$ cat config.mk
export PLATFORM = ihp-sg13g2
export DESIGN_NAME = instr_fetch_ctrl
export DESIGN_NICKNAME = d
export VERILOG_FILES = /design/src/rtl/instr_fetch_ctrl.sv
export SDC_FILE = /design/constraint.sdc
export NUM_CORES = 1
export LEC_CHECK = 0
export BUFFER_PORTS_ARGS = -buffer_cell sg13g2_buf_2
export CELL_PAD_IN_SITES_DETAIL_PLACEMENT = 0
export CELL_PAD_IN_SITES_GLOBAL_PLACEMENT = 2
export CORE_MARGIN = 22
export CORE_UTILIZATION = 30
export CTS_CLUSTER_DIAMETER = 30
export DETAILED_ROUTE_END_ITERATION = 7
export PLACE_DENSITY_LB_ADDON = 0.3
export SLEW_MARGIN = 0
export SYNTH_ARGS = -nofsm -noshare
export SYNTH_HDL_FRONTEND = slang
export SYNTH_SLANG_ARGS = --single-unit
$ cat constraint.sdc
create_clock -name clk -period 1.15 [get_ports clk]
set_input_delay 0.115 -clock clk [delete_from_list [all_inputs] [get_ports clk]]
set_output_delay 0.115 -clock clk [all_outputs]
set_load 0.02 [all_outputs]
$ cat src/rtl/instr_fetch_ctrl.sv
// Fetch sequencer for the instruction ROM: owns the program counter,
// registers the asynchronously read ROM word toward the decoder and handles
// start/halt, jump squash, decoder stall and one zero-overhead hardware loop.
module instr_fetch_ctrl #(
  parameter int ADDR_W  = 8,
  parameter int INSTR_W = 32,
  parameter int LOOP_W  = 8
) (
  input  logic               clk,
  input  logic               rst,
  input  logic               start,
  input  logic [ADDR_W-1:0]  start_addr,
  input  logic               halt,
  input  logic               jump_en,
  input  logic [ADDR_W-1:0]  jump_addr,
  input  logic               stall,
  input  logic               loop_cfg,
  input  logic [ADDR_W-1:0]  loop_start,
  input  logic [ADDR_W-1:0]  loop_end,
  input  logic [LOOP_W-1:0]  loop_count,
  output logic [ADDR_W-1:0]  InstrMemAddr,
  input  logic [INSTR_W-1:0] Instr,
  output logic [INSTR_W-1:0] instr_out,
  output logic               instr_valid,
  output logic               busy,
  output logic               done
);

  typedef enum logic {IDLE, RUN} state_t;

  state_t              state_q, state_d;
  logic [ADDR_W-1:0]   pc_q, pc_d;
  logic [INSTR_W-1:0]  instr_out_q, instr_out_d;
  logic                instr_valid_q, instr_valid_d;
  logic                busy_q, busy_d;
  logic                done_q, done_d;
  logic                loop_armed_q, loop_armed_d;
  logic [LOOP_W-1:0]   loop_remain_q, loop_remain_d;
  logic [ADDR_W-1:0]   loop_start_q, loop_start_d;
  logic [ADDR_W-1:0]   loop_end_q, loop_end_d;

  logic                at_loop_end;
  logic                loop_back;
  logic [ADDR_W-1:0]   next_pc;

  // Sequential address: loop back while iterations remain, else pc + 1 (wraps naturally).
  always_comb begin
    at_loop_end = loop_armed_q && (pc_q == loop_end_q);
    loop_back   = at_loop_end && (loop_remain_q != '0);
    next_pc     = loop_back ? loop_start_q : pc_q + 1'b1;
  end

  // Next-state logic: one action per RUN cycle, priority halt > jump > stall > advance.
  always_comb begin
    state_d       = state_q;
    pc_d          = pc_q;
    instr_out_d   = instr_out_q;
    instr_valid_d = instr_valid_q;
    done_d        = 1'b0;
    loop_armed_d  = loop_armed_q;
    loop_remain_d = loop_remain_q;
    loop_start_d  = loop_start_q;
    loop_end_d    = loop_end_q;

    case (state_q)
      IDLE: begin
        if (start) begin
          pc_d    = start_addr;
          state_d = RUN;
        end
      end
      RUN: begin
        if (halt) begin
          state_d       = IDLE;
          instr_valid_d = 1'b0;
          done_d        = 1'b1;
          loop_armed_d  = 1'b0;
        end else if (jump_en) begin
          // The word fetched at the old pc is dropped; the target shows up two cycles later.
          pc_d          = jump_addr;
          instr_valid_d = 1'b0;
        end else if (!stall) begin
          instr_out_d   = Instr;
          instr_valid_d = 1'b1;
          pc_d          = next_pc;
          if (loop_back) begin
            loop_remain_d = loop_remain_q - 1'b1;
          end else if (at_loop_end) begin
            loop_armed_d = 1'b0;
          end
        end
      end
      default: state_d = IDLE;
    endcase

    // A new loop configuration overrides any decrement or disarm in the same cycle;
    // the address chosen this cycle still follows the previous configuration.
    if (loop_cfg) begin
      loop_armed_d  = 1'b1;
      loop_remain_d = (loop_count == '0) ? '0 : loop_count - 1'b1;
      loop_start_d  = loop_start;
      loop_end_d    = loop_end;
    end

    busy_d = (state_d == RUN);
  end

  // State and output registers with synchronous reset.
  always_ff @(posedge clk) begin
    if (rst) begin
      state_q       <= IDLE;
      pc_q          <= '0;
      instr_out_q   <= '0;
      instr_valid_q <= 1'b0;
      busy_q        <= 1'b0;
      done_q        <= 1'b0;
      loop_armed_q  <= 1'b0;
      loop_remain_q <= '0;
      loop_start_q  <= '0;
      loop_end_q    <= '0;
    end else begin
      state_q       <= state_d;
      pc_q          <= pc_d;
      instr_out_q   <= instr_out_d;
      instr_valid_q <= instr_valid_d;
      busy_q        <= busy_d;
      done_q        <= done_d;
      loop_armed_q  <= loop_armed_d;
      loop_remain_q <= loop_remain_d;
      loop_start_q  <= loop_start_d;
      loop_end_q    <= loop_end_d;
    end
  end

  assign InstrMemAddr = pc_q;
  assign instr_out    = instr_out_q;
  assign instr_valid  = instr_valid_q;
  assign busy         = busy_q;
  assign done         = done_q;

endmodule

# Word level (Yosys, flattened, before mapping)
# Cells that the tools add are included.
[op_classes]
n_bitwise = 4
reduce_logical = 13
eq_ne = 11
n_addsub = 3
n_mux = 27
[ops]
columns = ["op", "count"]
rows = [
  ["two-way mux 8 bit", 12],
  ["one-hot mux 8 bit (2 select lines)", 1],
  ["subtractor 8 x 1 -> 8 bit (second input constant)", 2],
  ["two-way mux 1 bit", 13],
  ["AND reduction 5 bit", 2],
  ["inequality test 3 bit (second input constant)", 3],
  ["adder 8 x 1 -> 8 bit (second input constant)", 1],
  ["equality test 8 bit", 1],
  ["zero test 8 bit", 1],
  ["nonzero test 8 bit", 1],
  ["inequality test 2 x 1 -> 1 bit (second input constant)", 3],
  ["inequality test 3 x 2 -> 1 bit (second input constant)", 2],
  ["inequality test 2 bit (second input constant)", 2],
  ["inverter 1 bit", 4],
  ["AND reduction 4 bit", 1],
  ["nonzero test 2 bit", 2],
  ["AND reduction 3 bit", 1],
  ["nonzero test 3 bit", 1],
  ["logical AND 1 bit", 2],
  ["one-hot mux 1 bit (2 select lines)", 1],
  ["AND reduction 2 bit", 1],
  ["OR reduction 2 bit", 1],
]
[word_totals]
word_cells = 67
out_inout_bits = 43
ff_bits = 68
in_bits = 79

# Logic depth before layout (Yosys ltp)
[logic_depth]
word_depth = 9
ltp_mapped = 8
ltp_nobuf = 5

# Worst setup path after synthesis
# No wires, ideal clock.
[synth_timing]
kind = "reg-to-reg"
startpoint = "reg pc_q[4] (netlist: InstrMemAddr[4])"
endpoint = "reg pc_q[2] (netlist: InstrMemAddr[2])"
path_slack_ps = -158
path_stages_with_launch = 9
n_path_buf = 3
required_time_ps = 1012
setup_ps = 138
period_less_slack_ps = 1308
arrival_ps = 1170
cell_sequence = "dfrbpq_1 buf_8 xnor2_1 nand3_1 buf_2 or4_1 buf_8 mux2_1 a221oi_1"
[synth_between]
elab_chain_len = 8
[synth_lines]
columns = ["element", "line_no", "text"]
rows = [
  ["from (decl)", "32", "logic [ADDR_W-1:0] pc_q, pc_d;"],
  ["from (signal assigned)", "123", "pc_q <= pc_d;"],
  ["equality test 8 bit", "48", "at_loop_end = loop_armed_q && (pc_q == loop_end_q);"],
  ["logical AND 1 bit", "48", ""],
  ["logical AND 1 bit", "49", "loop_back = at_loop_end && (loop_remain_q != '0);"],
  ["two-way mux 8 bit", "50", "next_pc = loop_back ? loop_start_q : pc_q + 1'b1;"],
  ["two-way mux 8 bit", "82", "end else if (!stall) begin"],
  ["two-way mux 8 bit", "78", "end else if (jump_en) begin"],
  ["two-way mux 8 bit", "73", "if (halt) begin"],
  ["one-hot mux 8 bit (2 select lines)", "65", "case (state_q)"],
]
# Every way passes these cells. The select of a mux whose other input is x is not followed.
# A chain may end at the register's enable or synchronous reset.

# Worst setup path in the final report
[layout_timing]
startpoint = "reg loop_end_q[6]"
endpoint = "reg pc_q[6] (netlist: InstrMemAddr[6])"
[layout_between]
elab_chain_len = 8
[layout_lines]
columns = ["element", "line_no", "text"]
rows = [
  ["from (decl)", "40", "logic [ADDR_W-1:0] loop_end_q, loop_end_d;"],
  ["from (signal assigned)", "131", "loop_end_q <= loop_end_d;"],
  ["equality test 8 bit", "48", ""],
  ["logical AND 1 bit", "48", ""],
  ["logical AND 1 bit", "49", ""],
  ["two-way mux 8 bit", "50", ""],
  ["two-way mux 8 bit", "82", ""],
  ["two-way mux 8 bit", "78", ""],
  ["two-way mux 8 bit", "73", ""],
  ["one-hot mux 8 bit (2 select lines)", "65", ""],
]
# Every way passes these cells. The select of a mux whose other input is x is not followed.

==> metrics.cfg <==
[status]
status = complete, but fails checks
violations = fanout limit, setup timing

[critical_path]
cp-start-kind = register
critical_path_class = register to register
rr_worst_depth = 7
worstReg2RegStart = loop_end_q[6]
worstPathArrival_ps = 1460
reg2reg_slack_ps = -170
endpoint_kind = register
slowest_stage = or4_1
crit_chain = xnor2_1 -> nand4_1 -> or4_1 -> buf_8 -> buf_1 -> mux2_1 -> a221oi_1
crit_required_ps = 1300
critical_path.max_fanout = 6
cpPeakStageDelay_ps = 210
r2r_end = InstrMemAddr[6]

[global_route]
grt_pass1_vias = 4236
grt_pass1_wl_um = 28500
use_metal3 = 0.107
grt.total_usage = 0.0658
metal4_usage = 0.00151
metal2_usage = 0.161
grt_busiest_layer = Metal2
grt_antenna_before_repair = 0
grt_max_degree = 17
grt_overflow = 0

[power_and_ir_drop]
p_per_area_nw_per_um2 = 681
power_mw = 7.18
swShare = 0.184
internal_power_mw = 5.85
p_seq_frac = 0.469
pwr-share-clk = 0.422
switchingPower_mw = 1.32
power_leakage_nw = 791
pwr-share-comb = 0.109
vdd_drop_max_mv = 9.54

[detailed_routing]
viasPerCell = 5.07
routed_wirelength_um = 18300
vias = 3916
drtIter0Drc = 221
antenna_left = 0
firstDrtPassIters = 4
wl_per_cell_um = 23.7
drc_errors = 0

[sta]
clock-skew-final_ps = 11.7
max_slew_margin = 0.920
setup_violations = 16
setup_slack_ps = -166
finalHoldViolCount = 0
rsz0062_at_grt = yes
post-route-min-period_ps = 1320
drv_fanout = 1
finalCritPeriodShare = 1.14
finalSetupTns_ps = -1530
maxSlewViolCount = 0
clock.fmax_ghz = 0.760
worst_pin_slew_ps = 200

[finish]
fill_cells = 1396
num_antenna_cells = 0
fin_cells = 772
regArea_um2 = 3350
final_core_util = 0.472
multi_input_area_um2 = 3220
syn_to_final_growth_pct = 53.3
nNetsFinal = 838
drive_gt1_frac = 0.237
final_common_cell = buf_2
design_area_um2 = 10500
layout.cells.most_common_list = buf_2 (132), nand2_1 (115), buf_1 (78)

[place]
gp_congestion = 0.565
io_buffers = 121
dp_cells = 683
placed_area_um2 = 8760
dpl.hpwl_um = 14500

[synth]
ys_seq_area_frac = 0.485
yosys_warnings = 1
avgSynthCellArea_um2 = 15.2
ys_seq_elements = 68
yosysUniqueCellTypes = 33
netlist_instances = 452
netlist_area_um2 = 6870

[worst_hold_path]
whs_path_depth = 3
hp-start = loop_end[5]
worstHoldEndpoint = loop_end_q[5]
hold_path.class = input port to register

[cts]
h-tree-depth = 4
cts-root-buf = buf_8
clkSinkCount = 68
clk_latency_ps = 300
cts_max_path_buffers = 2
clkTransAtPathRegs_ps = 30
numCtsBuffers = 17
cts_tree = built

[floorplan]
die_area_um2 = 38100
start_util = 0.308
coreArea_um2 = 22300
rows = 39
dieHeight_um = 195
tapCellCount = 0
io_pins = 122
die_w_um = 195

[job]
cap_violations = 0

-- cells by family after synthesis --
group | count (synthesis) | synth area share
and+or+nand+nor | 214 | 0.264
AOI/OAI and AO/OA | 94 | 0.133
DFF | 68 | 0.485
buffers and inverters | 49 | 0.0573
xor gates and xnor gates | 17 | 0.0359
muxes | 9 | 0.0238
other | 1 | 0.00106
-- cell usage after synthesis --
cell / count / share of area
nor2_1: 14 / 0.015
a221oi_1: 9 / 0.019
nand4_1: 5 / 0.0079
nand3b_1: 1 / 0.0018
nand2_1: 117 / 0.12
buf_8: 3 / 0.010
dfrbpq_1: 68 / 0.48
and4_1: 3 / 0.0063
xnor2_1: 11 / 0.023
tiehi: 1 / 0.0011
mux2_1: 9 / 0.024
xor2_1: 6 / 0.013
o21ai_1: 18 / 0.024
nand3_1: 11 / 0.015
or2_1: 20 / 0.026
nor2b_1: 4 / 0.0053
inv_2: 1 / 0.0011
and2_1: 6 / 0.0079
nand2b_1: 3 / 0.0040
buf_2: 4 / 0.0053
inv_1: 14 / 0.011
a21oi_1: 64 / 0.085
or3_1: 1 / 0.0018
nor4_1: 6 / 0.0095
a21oi_2: 1 / 0.0021
buf_4: 1 / 0.0021
nor2b_2: 1 / 0.0018
a21o_1: 2 / 0.0037
buf_1: 26 / 0.027
nor4_2: 2 / 0.0063
and3_1: 1 / 0.0018
or4_1: 6 / 0.013
nor3_1: 13 / 0.017
-- state kept, by name, summed over array words and instances, names as in the netlist --
signal         count
InstrMemAddr       8
busy               1
done               1
instr_out         32
instr_valid        1
loop_armed_q       1
loop_end_q         8
loop_remain_q      8
loop_start_q       8
-- worst max path at each step --
stage | from | endpoint | slack (ps) | depth (start not counted)
after floorplan | loop_remain_q[1] | InstrMemAddr[7] | -90 | 7
after global placement | loop_remain_q[7] | InstrMemAddr[1] | -140 | 6
after detailed placement | loop_remain_q[7] | InstrMemAddr[1] | -130 | 6
after CTS | InstrMemAddr[3] | InstrMemAddr[1] | -110 | 6
after global routing | InstrMemAddr[3] | InstrMemAddr[6] | -240 | 7
final | loop_end_q[6] | InstrMemAddr[6] | -170 | 7
-- layer usage --
metal,share of wire,wire length (um)
Metal2,0.53,9690
Metal4,0.022,401
Metal3,0.45,8240
Metal5,0,0
-- critical path, delay by kind of cell (launching register included) --
family	cells	cell delay [ps]
buffers and inverters	2	160
flip-flops	1	190
AND/OR/NAND/NOR	2	380
multiplexers	1	140
XOR/XNOR	1	130
AO/OA/AOI/OAI	1	150
-- power groups by stage --
stage | combinational [mW] | sequential, mW | clock, mW
finish | 0.781 | 3.36 | 3.03
global route | 0.862 | 3.37 | 3.21
CTS | 0.762 | 3.36 | 3.09
detailed placement | 0.641 | 3.39 | 0
global placement | 0.635 | 3.39 | 0
floorplan | 0.339 | 3.42 | 0
-- area by class of cell --
type | instances | area share
flip-flops and latches | 68 | 0.318
multi-input cells | 334 | 0.306
repair buffers | 255 | 0.242
clock buffers | 20 | 0.0732
tie cells | 68 | 0.0469
inverters | 15 | 0.00793
clock inverters | 12 | 0.00620
-- through the flow --
stage               worst slack (ps)  hold WS, ps
finish                          -166         13.1
global route                    -239         22.9
CTS                             -115         2.80
detailed placement              -135          289
global placement                -137          286
floorplan                      -88.9          221
-- repair_timing --
item	in CTS	in global routing
setup buffers	10	7
gates cloned	0	0
hold buffers	43	0
pin swaps	17	13
endpoints found under the hold margin	43	0
gates resized for setup	11	10
endpoints found under the setup margin	16	31
(Power assumes the default switching activity.)
